This design was run with modified .lib files in place of the original ASAP7 PDK's. Gate delays, capacitances and power were changed (see the excerpt below), so these are not the results of the original ASAP7. The PDK's .lef, .gds and wire RC files are unchanged.

[src/rtl/prog_rom_loadable.sv]
// Run-time loadable instruction memory: a loader fills the RAM through a
// valid/ready port, then the fetch side reads it with one cycle of latency.
module prog_rom_loadable #(
    parameter int ADDR_WIDTH = 16,
    parameter int DATA_WIDTH = 28,
    parameter int DEPTH      = 64,
    parameter logic [DATA_WIDTH-1:0] DEFAULT_WORD = 'h00000AA
) (
    input  logic                  Clock,
    input  logic                  Reset,
    input  logic                  iFetch,
    input  logic [ADDR_WIDTH-1:0] iAddress,
    output logic [DATA_WIDTH-1:0] oInstruction,
    output logic                  oValid,
    input  logic                  iLoadStart,
    input  logic [ADDR_WIDTH-1:0] iLoadCount,
    input  logic [DATA_WIDTH-1:0] iLoadData,
    input  logic                  iLoadValid,
    output logic                  oLoadReady,
    output logic                  oLoadDone,
    output logic                  oBusy,
    output logic [1:0]            dbg_state
);

    localparam int IDX_W = (DEPTH > 1) ? $clog2(DEPTH) : 1;
    localparam logic [ADDR_WIDTH-1:0] DEPTH_W = ADDR_WIDTH'(DEPTH);
    localparam logic [ADDR_WIDTH-1:0] ONE     = ADDR_WIDTH'(1);

    typedef enum logic [1:0] {
        EMPTY   = 2'd0,
        LOADING = 2'd1,
        READY   = 2'd2
    } state_t;

    state_t                state;
    logic [ADDR_WIDTH-1:0] count;
    logic [ADDR_WIDTH-1:0] wptr;
    logic [ADDR_WIDTH-1:0] length;
    logic [DATA_WIDTH-1:0] mem [DEPTH];

    // Load handshake: a word transfers on any rising edge where iLoadValid and
    // oLoadReady are both high; oLoadReady is high exactly while in LOADING.
    logic write_en;
    assign write_en   = (state == LOADING) && iLoadValid;
    assign oLoadReady = (state == LOADING);
    assign oBusy      = (state == LOADING);
    assign dbg_state  = state;

    // RAM contents are deliberately left out of reset.
    always_ff @(posedge Clock) begin
        if (write_en) begin
            mem[wptr[IDX_W-1:0]] <= iLoadData;
        end
    end

    always_ff @(posedge Clock or negedge Reset) begin
        if (!Reset) begin
            state        <= EMPTY;
            count        <= '0;
            wptr         <= '0;
            length       <= '0;
            oInstruction <= '0;
            oValid       <= 1'b0;
            oLoadDone    <= 1'b0;
        end else begin
            oValid    <= 1'b0;
            oLoadDone <= 1'b0;

            // Fetch uses pre-edge state and length, so a reload start in the
            // same cycle is still served from the old program.
            if (iFetch && state == READY) begin
                oValid       <= 1'b1;
                oInstruction <= (iAddress < length) ? mem[iAddress[IDX_W-1:0]]
                                                    : DEFAULT_WORD;
            end

            case (state)
                EMPTY, READY: begin
                    if (iLoadStart && iLoadCount != '0) begin
                        count  <= (iLoadCount > DEPTH_W) ? DEPTH_W : iLoadCount;
                        length <= '0;
                        wptr   <= '0;
                        state  <= LOADING;
                    end
                end
                LOADING: begin
                    if (iLoadValid) begin
                        if (wptr == count - ONE) begin
                            length    <= count;
                            oLoadDone <= 1'b1;
                            state     <= READY;
                        end else begin
                            wptr <= wptr + ONE;
                        end
                    end
                end
                default: state <= EMPTY;
            endcase
        end
    end

endmodule

[config.mk]
export PLATFORM = asap7
export DESIGN_NAME = prog_rom_loadable
export DESIGN_NICKNAME = d
export VERILOG_FILES = /design/src/rtl/prog_rom_loadable.sv
export SDC_FILE = /design/constraint.sdc
export NUM_CORES = 2
export LEC_CHECK = 0
export BC_NLDM_LIB_FILES = /design/modified/asap7sc7p5t_AO_RVT_FF_nldm_211120.lib /design/modified/asap7sc7p5t_INVBUF_RVT_FF_nldm_220122.lib /design/modified/asap7sc7p5t_OA_RVT_FF_nldm_211120.lib /design/modified/asap7sc7p5t_SIMPLE_RVT_FF_nldm_211120.lib /design/modified/asap7sc7p5t_SEQ_RVT_FF_nldm_220123.lib
export BUFFER_PORTS_ARGS = -buffer_cell BUFx2_ASAP7_75t_R
export CAP_MARGIN = 0
export CORE_MARGIN = 2.5
export CORE_UTILIZATION = 68
export CORNER = BC
export CTS_CLUSTER_SIZE = 40
export DETAILED_ROUTE_END_ITERATION = 10
export PLACE_DENSITY = 0.87
export SLEW_MARGIN = 10
export SYNTH_ARGS = -nofsm -noshare
export SYNTH_HDL_FRONTEND = slang
export SYNTH_SLANG_ARGS = --single-unit
[constraint.sdc]
# times in ps, capacitances in fF
create_clock -name Clock -period 970 [get_ports Clock]
set_clock_uncertainty 10 [all_clocks]
set_input_delay 194 -clock Clock [delete_from_list [all_inputs] [get_ports Clock]]
set_output_delay 194 -clock Clock [all_outputs]
set_load 3 [all_outputs]
[asap7_excerpts/config.mk]
# From asap7/config.mk (excerpt)
# The design's config.mk overrides what is set with ?=.
export DONT_USE_CELLS          = *x1p*_ASAP7* *xp*_ASAP7*
export DONT_USE_CELLS          += SDF* ICG*
export IO_PLACER_H             ?= M4
export IO_PLACER_V             ?= M5
export MIN_ROUTING_LAYER       ?= M2
export MIN_CLK_ROUTING_LAYER   ?= M4
export MAX_ROUTING_LAYER       ?= M7
[asap7_excerpts/tech.lef]
# From asap7/lef/asap7_tech_1x_201209.lef (excerpt)
LAYER M2
  TYPE ROUTING ;
  DIRECTION HORIZONTAL ;
  WIDTH 0.018 ;
  PITCH 0.045 0.036 ;
END M2
LAYER M3
  TYPE ROUTING ;
  DIRECTION VERTICAL ;
  PITCH 0.036 ;
  WIDTH 0.018 ;
END M3
LAYER M4
  TYPE ROUTING ;
  DIRECTION HORIZONTAL ;
  PITCH 0.048 ;
  WIDTH 0.024 ;
END M4
LAYER M5
  TYPE ROUTING ;
  DIRECTION VERTICAL ;
  PITCH 0.048 ;
  WIDTH 0.024 ;
END M5
LAYER M6
  TYPE ROUTING ;
  DIRECTION HORIZONTAL ;
  PITCH 0.064 ;
  WIDTH 0.032 ;
END M6
LAYER M7
  TYPE ROUTING ;
  DIRECTION VERTICAL ;
  PITCH 0.064 ;
  WIDTH 0.032 ;
  TYPE ROUTING ;
  DIRECTION VERTICAL ;
END M7
# From asap7/lef/asap7sc7p5t_28_R_1x_220121a.lef (excerpt)
SITE asap7sc7p5t
  CLASS CORE ;
  SIZE 0.054 BY 0.270 ;
END asap7sc7p5t
[asap7_excerpts/setRC.tcl]
# From asap7/setRC.tcl (excerpt)
# Resistance in kohm and capacitance in fF, per um of wire. Final timing uses extracted values instead.
set_layer_rc -layer M2 -resistance 4.62311E-02 -capacitance 1.84542E-01
set_layer_rc -layer M3 -resistance 3.63251E-02 -capacitance 1.53955E-01
set_layer_rc -layer M4 -resistance 2.03083E-02 -capacitance 1.89434E-01
set_layer_rc -layer M5 -resistance 1.93005E-02 -capacitance 1.71593E-01
set_layer_rc -layer M6 -resistance 1.18619E-02 -capacitance 1.76146E-01
set_layer_rc -layer M7 -resistance 1.25311E-02 -capacitance 1.47030E-01
set_wire_rc -signal -resistance 3.23151E-02 -capacitance 1.73323E-01
set_wire_rc -clock -resistance 5.13971E-02 -capacitance 1.44549E-01
[asap7_excerpts/modified/cells.lib]
/* Modified .lib (not the original ASAP7 values) */
/* An excerpt, not the whole library; the values are the modified ones that the flow read. It holds,
   for a selection of cell families, the type with the most instances after synthesis. It also
   covers part of the worst setup path after synthesis. Delay tables are given for some arcs of that
   path, cut to the rows and columns near its slews and loads. Of an arc's conditions, only those
   that set its delay on the path are kept. Further tables are examples, with their first few index
   points only. All files have the units and conditions of the first. Everything else is left out.
   */
/* /design/modified/asap7sc7p5t_AO_RVT_FF_nldm_211120.lib (modified) */
library (asap7sc7p5t_AO_RVT_FF_nldm_211120) {
  delay_model : table_lookup;
  capacitive_load_unit (1,ff);
  leakage_power_unit : "1pW";
  time_unit : "1ps";
  voltage_unit : "1V";
  nom_voltage : 0.77;
  lu_table_template (delay_template_7x7_x1) {
    variable_1 : input_net_transition;
    variable_2 : total_output_net_capacitance;
  }
  power_lut_template (power_template_7x7_x1) {
    variable_1 : input_transition_time;
    variable_2 : total_output_net_capacitance;
  }
  cell (AO21x1_ASAP7_75t_R) {
    area : 0.08748;
    leakage_power () {
      value : 88.5763;
    }
    pin (Y) {
      direction : output;
      function : "(A1 * A2) + (B)";
      internal_power () {
        related_pin : "B";
        when : "(!A1 * !A2)";
        rise_power (power_template_7x7_x1) {
          index_1 ("5, 10, 20");
          index_2 ("0.72, 1.44");
          values ( \
            "0.113352, 0.118685", \
            "0.10791, 0.112298", \
            "0.104723, 0.1087" \
          );
        }
      }
    }
    pin (A1) {
      direction : input;
      capacitance : 0.514607;
    }
    pin (A2) {
      direction : input;
      capacitance : 0.526364;
    }
    pin (B) {
      direction : input;
      capacitance : 0.526604;
    }
  }
  cell (AO22x1_ASAP7_75t_R) {
    area : 0.13122;
    pin (Y) {
      direction : output;
      function : "(A1 * A2) + (B1 * B2)";
      timing () {
        related_pin : "B1";
        timing_sense : positive_unate;
        timing_type : combinational;
        when : "(!A1 * A2 * B2)";
        cell_fall (delay_template_7x7_x1) {
          index_1 ("5, 10, 20");
          index_2 ("0.72, 1.44");
          values ( \
            "21.4834, 24.3258", \
            "23.164, 26.0006", \
            "26.9556, 29.7646" \
          );
        }
      }
    }
    pin (A1) {
      direction : input;
      capacitance : 0.34455;
    }
    pin (A2) {
      direction : input;
      capacitance : 0.374407;
    }
    pin (B1) {
      direction : input;
      capacitance : 0.364773;
    }
    pin (B2) {
      direction : input;
      capacitance : 0.386887;
    }
  }
}
/* /design/modified/asap7sc7p5t_INVBUF_RVT_FF_nldm_220122.lib (modified) */
library (asap7sc7p5t_INVBUF_RVT_FF_nldm_211120) {
  lu_table_template (delay_template_7x7_x1) {
    variable_1 : input_net_transition;
    variable_2 : total_output_net_capacitance;
  }
  cell (BUFx2_ASAP7_75t_R) {
    area : 0.0729;
    leakage_power () {
      value : 80.8901;
    }
    pin (Y) {
      direction : output;
      function : "A";
      timing () {
        related_pin : "A";
        timing_sense : positive_unate;
        timing_type : combinational;
        cell_rise (delay_template_7x7_x1) {
          index_1 ("10, 20, 40");
          index_2 ("2.88, 5.76, 11.52, 23.04");
          values ( \
            "19.6846, 24.5269, 33.682, 51.6779", \
            "22.8922, 27.7222, 36.8761, 54.8846", \
            "27.3571, 32.203, 41.4442, 59.4607" \
          );
        }
      }
    }
    pin (A) {
      direction : input;
      capacitance : 0.513567;
    }
  }
  cell (BUFx3_ASAP7_75t_R) {
    area : 0.08748;
    pin (Y) {
      direction : output;
      function : "A";
      timing () {
        related_pin : "A";
        timing_sense : positive_unate;
        timing_type : combinational;
        cell_rise (delay_template_7x7_x1) {
          index_1 ("5, 10, 20");
          index_2 ("2.88, 5.76, 11.52");
          values ( \
            "15.6594, 19.0788, 25.3502", \
            "17.4376, 20.844, 27.1064", \
            "20.6441, 24.0654, 30.277" \
          );
        }
      }
    }
    pin (A) {
      direction : input;
      capacitance : 0.617227;
    }
  }
  cell (INVx1_ASAP7_75t_R) {
    area : 0.04374;
    leakage_power () {
      value : 46.9673;
    }
    pin (Y) {
      direction : output;
      function : "!A";
      timing () {
        related_pin : "A";
        timing_sense : negative_unate;
        timing_type : combinational;
        cell_rise (delay_template_7x7_x1) {
          index_1 ("5, 10, 20");
          index_2 ("0.72, 1.44, 2.88");
          values ( \
            "5.3025, 7.31871, 11.2668", \
            "6.81146, 9.03558, 12.9658", \
            "8.94693, 11.9012, 16.5565" \
          );
        }
      }
    }
    pin (A) {
      direction : input;
      capacitance : 0.704227;
    }
  }
}
/* /design/modified/asap7sc7p5t_OA_RVT_FF_nldm_211120.lib (modified) */
library (asap7sc7p5t_OA_RVT_FF_nldm_211120) {
  lu_table_template (delay_template_7x7_x1) {
    variable_1 : input_net_transition;
    variable_2 : total_output_net_capacitance;
  }
  cell (OA211x2_ASAP7_75t_R) {
    area : 0.11664;
    leakage_power () {
      value : 141.732;
    }
    pin (Y) {
      direction : output;
      function : "(A1 * B * C) + (A2 * B * C)";
      timing () {
        related_pin : "C";
        timing_sense : positive_unate;
        timing_type : combinational;
        when : "(A1 * A2 * B)";
        cell_fall (delay_template_7x7_x1) {
          index_1 ("5, 10, 20");
          index_2 ("1.44, 2.88");
          values ( \
            "30.6724, 33.9544", \
            "32.3978, 35.6948", \
            "36.105, 39.4075" \
          );
        }
      }
    }
    pin (A1) {
      direction : input;
      capacitance : 0.487049;
    }
    pin (A2) {
      direction : input;
      capacitance : 0.513377;
    }
    pin (B) {
      direction : input;
      capacitance : 0.393315;
    }
    pin (C) {
      direction : input;
      capacitance : 0.402535;
    }
  }
}
/* /design/modified/asap7sc7p5t_SIMPLE_RVT_FF_nldm_211120.lib (modified) */
library (asap7sc7p5t_SIMPLE_RVT_FF_nldm_250407) {
  lu_table_template (delay_template_7x7) {
    variable_1 : input_net_transition;
    variable_2 : total_output_net_capacitance;
  }
  power_lut_template (power_template_7x7) {
    variable_1 : input_transition_time;
    variable_2 : total_output_net_capacitance;
  }
  cell (AND2x2_ASAP7_75t_R) {
    area : 0.08748;
    cell_leakage_power : 116.065;
    leakage_power () {
      value : 116.065;
    }
    pin (Y) {
      direction : output;
      function : "(A * B)";
      timing () {
        related_pin : "A";
        timing_sense : positive_unate;
        timing_type : combinational;
        cell_rise (delay_template_7x7) {
          index_1 ("5, 10");
          index_2 ("1.44, 2.88, 5.76");
          values ( \
            "17.7384, 20.7757, 26.0151", \
            "18.9223, 21.9568, 27.1893" \
          );
        }
      }
    }
    pin (A) {
      direction : input;
      capacitance : 0.644701;
    }
    pin (B) {
      direction : input;
      capacitance : 0.657793;
    }
  }
  cell (NAND2x1_ASAP7_75t_R) {
    area : 0.08748;
    cell_leakage_power : 102.962;
    leakage_power () {
      value : 102.962;
    }
    pin (Y) {
      direction : output;
      function : "(!A) + (!B)";
      timing () {
        related_pin : "B";
        timing_sense : negative_unate;
        timing_type : combinational;
        cell_fall (delay_template_7x7) {
          index_1 ("20, 40");
          index_2 ("0.72, 1.44");
          values ( \
            "6.62329, 8.76363", \
            "7.93219, 10.8046" \
          );
        }
      }
    }
    pin (A) {
      direction : input;
      capacitance : 1.04661;
    }
    pin (B) {
      direction : input;
      capacitance : 1.04813;
    }
  }
  cell (NOR2x1_ASAP7_75t_R) {
    area : 0.08748;
    cell_leakage_power : 42.6618;
    leakage_power () {
      value : 42.6618;
    }
    pin (Y) {
      direction : output;
      function : "(!A * !B)";
      timing () {
        related_pin : "A";
        timing_sense : negative_unate;
        timing_type : combinational;
        cell_rise (delay_template_7x7) {
          index_1 ("5, 10");
          index_2 ("0.72, 1.44");
          values ( \
            "7.20765, 9.21438", \
            "8.5023, 10.5731" \
          );
        }
      }
      internal_power () {
        related_pin : "B";
        rise_power (power_template_7x7) {
          index_1 ("5, 10");
          index_2 ("0.72, 1.44");
          values ( \
            "0.541983, 0.554508", \
            "0.528057, 0.538444" \
          );
        }
      }
    }
    pin (A) {
      direction : input;
      capacitance : 1.20928;
    }
    pin (B) {
      direction : input;
      capacitance : 1.22565;
    }
  }
  cell (OR4x1_ASAP7_75t_R) {
    area : 0.10206;
    cell_leakage_power : 91.5087;
    leakage_power () {
      value : 91.5087;
    }
    pin (Y) {
      direction : output;
      function : "(A) + (B) + (C) + (D)";
      timing () {
        related_pin : "A";
        timing_sense : positive_unate;
        timing_type : combinational;
        cell_fall (delay_template_7x7) {
          index_1 ("5, 10, 20");
          index_2 ("0.72, 1.44");
          values ( \
            "19.3128, 21.8715", \
            "20.2467, 22.8088", \
            "22.6539, 25.2036" \
          );
        }
      }
      timing () {
        related_pin : "D";
        timing_sense : positive_unate;
        timing_type : combinational;
        cell_fall (delay_template_7x7) {
          index_1 ("5, 10, 20");
          index_2 ("0.72, 1.44");
          values ( \
            "22.6749, 25.236", \
            "23.3824, 25.9417", \
            "24.723, 27.2893" \
          );
        }
      }
    }
    pin (A) {
      direction : input;
      capacitance : 0.650361;
    }
    pin (B) {
      direction : input;
      capacitance : 0.607509;
    }
    pin (C) {
      direction : input;
      capacitance : 0.606211;
    }
    pin (D) {
      direction : input;
      capacitance : 0.624139;
    }
  }
  cell (TIEHIx1_ASAP7_75t_R) {
    area : 0.04374;
    cell_leakage_power : 1.08106;
    leakage_power () {
      value : 1.08106;
    }
    pin (H) {
      direction : output;
      function : "1";
    }
  }
  cell (XNOR2x2_ASAP7_75t_R) {
    area : 0.16038;
    cell_leakage_power : 189.869;
    leakage_power () {
      value : 189.869;
    }
    pin (Y) {
      direction : output;
      function : "(A * B) + (!A * !B)";
      timing () {
        related_pin : "A";
        timing_sense : non_unate;
        timing_type : combinational;
        cell_rise (delay_template_7x7) {
          index_1 ("5, 10");
          index_2 ("1.44, 2.88");
          values ( \
            "21.3574, 23.6928", \
            "22.5474, 24.8884" \
          );
        }
      }
    }
    pin (A) {
      direction : input;
      capacitance : 0.919904;
    }
    pin (B) {
      direction : input;
      capacitance : 0.862189;
    }
  }
}
/* /design/modified/asap7sc7p5t_SEQ_RVT_FF_nldm_220123.lib (modified) */
library (asap7sc7p5t_SEQ_RVT_FF_nldm_220123) {
  lu_table_template (delay_template_7x7) {
    variable_1 : input_net_transition;
    variable_2 : total_output_net_capacitance;
  }
  power_lut_template (passive_power_template_7x1) {
    variable_1 : input_transition_time;
  }
  cell (DFFHQNx1_ASAP7_75t_R) {
    area : 0.2916;
    leakage_power () {
      value : 186.866;
    }
    pin (QN) {
      direction : output;
      function : "IQN";
      timing () {
        related_pin : "CLK";
        timing_sense : non_unate;
        timing_type : rising_edge;
        cell_rise (delay_template_7x7) {
          index_1 ("5, 10");
          index_2 ("0.72, 1.44");
          values ( \
            "46.9193, 51.5498", \
            "49.1056, 53.6808" \
          );
        }
      }
    }
    pin (CLK) {
      direction : input;
      capacitance : 0.480249;
      internal_power () {
        when : "(!D * !QN)";
        fall_power (passive_power_template_7x1) {
          index_1 ("5, 10");
          values ( \
            "0.715339, 0.709565" \
          );
        }
      }
    }
    pin (D) {
      direction : input;
      capacitance : 0.571642;
    }
    ff (IQN,IQNN) {
      clocked_on : "CLK";
      next_state : "!D";
    }
  }
}
The following results are with the modified .lib, not the original.
# Use of the excerpt's cells after synthesis
[synth_cells_by_type]
columns = ["cell", "count", "total_area_um2"]
rows = [
  ["DFFHQNx1", 1792, 522.547],
  ["AO21x1", 1761, 154.052],
  ["NOR2x1", 1679, 146.879],
  ["NAND2x1", 1097, 95.966],
  ["INVx1", 827, 36.173],
  ["OA211x2", 803, 93.662],
  ["BUFx2", 795, 57.956],
  ["OR4x1", 235, 23.984],
  ["AND2x2", 121, 10.585],
  ["BUFx3", 105, 9.185],
  ["AO22x1", 41, 5.380],
  ["XNOR2x2", 8, 1.283],
  ["TIEHIx1", 1, 0.044],
  ["types not in the excerpt (31)", 540, 78.382],
  ["total", 9805, 1236.078],
]

# Worst setup path after synthesis, arc by arc
# Ideal clock, no wire load.
[synth_path_start]
path_kind = "in2reg"
port_arrival_ps = 194.0
[synth_arcs]
columns = ["cell", "arc", "edges", "input_transition_ps", "fanout", "output_load_fF", "arc_delay_ps"]
rows = [
  ["BUFx3", "A->Y", "rise->rise", 0.0, 8, 5.16, 16.6],
  ["BUFx3", "A->Y", "rise->rise", 15.9, 10, 6.57, 23.6],
  ["BUFx2", "A->Y", "rise->rise", 19.3, 10, 5.65, 27.3],
  ["BUFx2", "A->Y", "rise->rise", 23.4, 10, 9.95, 35.1],
  ["NAND2x1", "B->Y", "rise->fall", 38.3, 1, 0.40, 6.6],
  ["OA211x2", "C->Y", "fall->fall", 9.1, 1, 0.65, 30.3],
  ["OR4x1", "A->Y", "fall->fall", 10.5, 1, 0.36, 19.1],
  ["AO22x1", "B1->Y", "fall->fall", 7.1, 1, 0.62, 21.8],
  ["OR4x1", "D->Y", "fall->fall", 9.3, 1, 0.40, 22.1],
  ["OA211x2", "C->Y", "fall->fall", 7.3, 1, 0.57, 29.5],
]
[synth_path_end]
arrival_time_ps = 426.0
required_ps = 951.4
slack_ps = 525.3

The following results are with the modified .lib, not the original.
==> summary.md <==
| Metric | Value |
|---|---|
| Status | `finished, violations left` |
| Failing checks | `max-slew violations` |
| Worst setup margin | `266 ps` |
| Final number of max-transition violations | `83` |
| GP Congestion | `0.608` |
| Switching component of the power | `2.93 mW` |
| Multi-input combinational cell area | `582 um2` |
| Reg-to-reg slack, setup | `424 ps` |
| Maximum level of the CTS H-tree | `3` |
| Compound-gate portion of the synthesized area | `0.231` |
| Hold Worst Slack | `48.3 ps` |
| Power density of the placed cells | `8410 mW/mm2` |
| TritonCTS Sinks | `1,854` |
| Yosys reg bits | `1,854` |
| Clock Tree Buf Depth | `3` |
| Arithmetic-cell share of the synthesized area counting full adders, half adders and majority gates | `0` |
| Internal Power | `7.62 mW` |
| Post_cts resized | `0` |
| Share of the synthesized area in the top cell type | `0.423` |
| Worst-path maximum fanout | `95` |
| XOR/XNOR Fraction of Synth Area | `0.00130` |
| TritonCTS clock tree | `built` |
| Layout-stage area growth over the synthesis result | `1.45%` |
| Drt via density | `8.82` |
| Main synth FF type | `DFFHQNx1` |
| Area of the placeable core | `0.00180 mm2` |
| Largest family of logic cells by synthesized area | `simple AND/OR/NAND/NOR gates` |
| Number of setup buffers added after CTS | `0` |
| Static Leakage | `935 nW` |
| Number of placed I/O pins | `99` |
| DRC violation total after the first TritonRoute iteration | `2,666` |
| Clk network pwr share | `0.224` |
| DPL Wire Length | `17.5 mm` |
| Total length of routed wires | `30.0 mm` |
| Leading post-synthesis cells by cell area | `DFFHQNx1 (42%), AO21x1 (12%), NOR2x1 (12%)` |
| Fill cell total of the finished layout | `8,407` |
| Net switching fraction of the power | `0.277` |
| Iteration count of the initial detailed-routing pass | `4` |
| Highest attainable clock frequency | `1420 MHz` |
| Fraction of layout instances using a drive strength above 1 | `0.170` |
| Effective utilization at floorplan | `0.685` |
| Post-DR wirelength/cell | `3.08 um` |
| Simple-Gate Fraction of Synth Area | `0.238` |
| Port buffer count | `98` |
| Portion of total power attributed to sequential cells | `0.519` |
| Tightest Pin Transition | `349 ps` |
| Area of all sequential standard cells | `546 um2` |
| Critical path capture point type | `register` |
| Sequential fraction of the synthesis area | `0.442` |
| Number of distinct library cells after synthesis | `44` |
| Combinational power share | `0.257` |
| Final setup vio count | `0` |
| Latest clock arrival within the worst-skew pair | `99 ps` |
| Worst slew slack as a fraction of its limit | `-0.0902` |
| Number of nets in the layout | `9,327` |
| Final core area utilization | `0.695` |
| Global-route wire length before repair | `43.8 mm` |
| Hold-fix buffer count after cts | `0` |
| Yosys synthesis warning count | `1` |
| Inserted Clock Buffers | `95` |
| Sum of negative setup slack | `0 ps` |
| Via count of the first global-routing pass | `74,812` |
| Instance count of the mapped netlist | `9,805` |
| Synthesized area per cell | `0.126 um2` |
| GRT Residual Overflow | `0` |
| Vias post-DR | `85,874` |
| Unrepaired setup endpoints after global routing | `false` |
| Root buffer selected by CTS | `BUFx16f` |
| Critical path data arrival time | `777 ps` |
| Pin count of the biggest net entering global routing | `124` |
| Peak ir drop on the vdd network | `0.00488 V` |
| Count of standard-cell rows | `157` |
| Routed Antenna Nets | `0` |
| Number of design rule violations left after detail routing | `0` |
| Cell type with the highest aggregate area in the netlist | `DFFHQNx1` |
| Pre-CTS WS | `239 ps` |
| N_diodes | `0` |
| Final hold viol count | `0` |
| Horizontal die dimension | `47.6 um` |
| GRT Total Usage | `0.152` |
| Post-CTS clock slew at the launch and capture registers of the worst setup and hold paths | `15 ps` |
| Die boundary height | `47.6 um` |
| Async set-reset flop share out of synthesis | `0.0334` |
| Type of the worst min-delay path | `register to register` |
| Die footprint | `0.00227 mm2` |
| Worst endpoint required time | `1042 ps` |
| Combined area of all synthesized cells | `0.00124 mm2` |
| Minimum clock period after layout | `704 ps` |
| Startpoint class of the critical path | `input port` |
| Final period utilization | `0.726` |
| Total of max-cap violations | `0` |
| Worst setup path category | `input port to register` |
==> layout by cell type (no fill, tap or decap), types with 65 or more instances in the layout <==
cell type,count
BUFx24,105
DFFHQNx1,1792
NAND2x1,1097
AO33x2,65
AND2x2,118
OR4x1,235
BUFx3,114
BUFx2,106
AO21x1,1761
AND3x1,86
OA21x2,111
INVx1,828
NOR2x1,1678
OA211x2,803
==> cell families (layout without fill, tap and decap cells) <==
family	Yosys count	after routing
xor gates and xnor gates	10	10
DFF	1854	1854
and+or+nand+nor	3307	3307
other	1	62
AOI/OAI and AO/OA	2865	2865
buffers and inverters	1768	1247
==> per-layer routing <==
metal / GRT usage / wire (um) / share of wire / up-vias
M5: 0.0285 / 880 / 0.029 / 44
M2: 0.355 / 9380 / 0.31 / 46143
M3: 0.308 / 14200 / 0.47 / 7743
M4: 0.0498 / 5480 / 0.18 / 678
M6: 0 / 54 / 0.0018 / 0
M1: - / - / - / 31266
M7: 0 / 0 / 0 / -
==> state kept, by name (all words and copies together) (netlist names) <==
name          flops
wptr             16
oValid            1
oInstruction     28
length            7
count             7
oLoadDone         1
dbg_state         2
mem            1792
==> critical path, cell delays in order <==
cell     delay [ps]
BUFx2            60
BUFx6f           49
AND2x4          103
BUFx3            70
OA211x2          72
OR4x1            23
AO22x1           28
OR4x1            32
OA211x2          34
==> synth_stat cells (62+ instances only) <==
library cell and count:
INVx1 827, OA21x2 111, DFFHQNx1 1792, OA211x2 803
BUFx3 105, AO21x1 1761, OR4x1 235, NOR2x1 1679
AND2x2 121, AO33x2 65, BUFx2 795, DFFASRHQNx1 62
NAND2x1 1097, AND3x1 86
==> final cells by class <==
class | instances | share of cell area
timing repair buffer | 235 | 0.0167
multi-input combinational | 6182 | 0.464
tap | 393 | 0.00914
tie | 62 | 0.00216
clock inverter | 49 | 0.00345
clock buffer | 131 | 0.0402
inverter | 832 | 0.0291
sequential | 1854 | 0.435
==> per-stage QoR <==
stage	cells	total power [mW]	cell area (um2)
finish	9738	10.5	1250
global route	9738	10.8	1250
CTS	9736	10.5	1250
detailed placement	9556	8.23	1200
global placement	9556	8.17	1200
floorplan	9866	7.95	1240
==> worst paths after layout <==
kind	endpoint	start	cells after the start
max in group asynchronous	oInstruction[19]$_DFFE_PN0P_	Reset	2
min reg2reg	mem[31][4]$_DFFE_PP_	mem[31][4]$_DFFE_PP_	2
max reg2reg	mem[22][16]$_DFFE_PP_	dbg_state[0]$_DFFE_PN0P_	7
min in group asynchronous	dbg_state[0]$_DFFE_PN0P_	Reset	1
min	mem[31][4]$_DFFE_PP_	mem[31][4]$_DFFE_PP_	2
max	oInstruction[13]$_DFFE_PN0P_	iAddress[1]	9
==> power groups by stage <==
stage / Sequential (mW) / Combinational [mW] / Clock [mW]
6_report: 5.48 / 2.71 / 2.36
5_1_grt: 5.53 / 2.82 / 2.42
4_1_cts: 5.48 / 2.67 / 2.34
3_5_place_dp: 5.58 / 2.65 / 0
3_3_place_gp: 5.56 / 2.61 / 0
2_1_floorplan: 5.50 / 2.45 / 0
(Power assumes the default switching activity.)
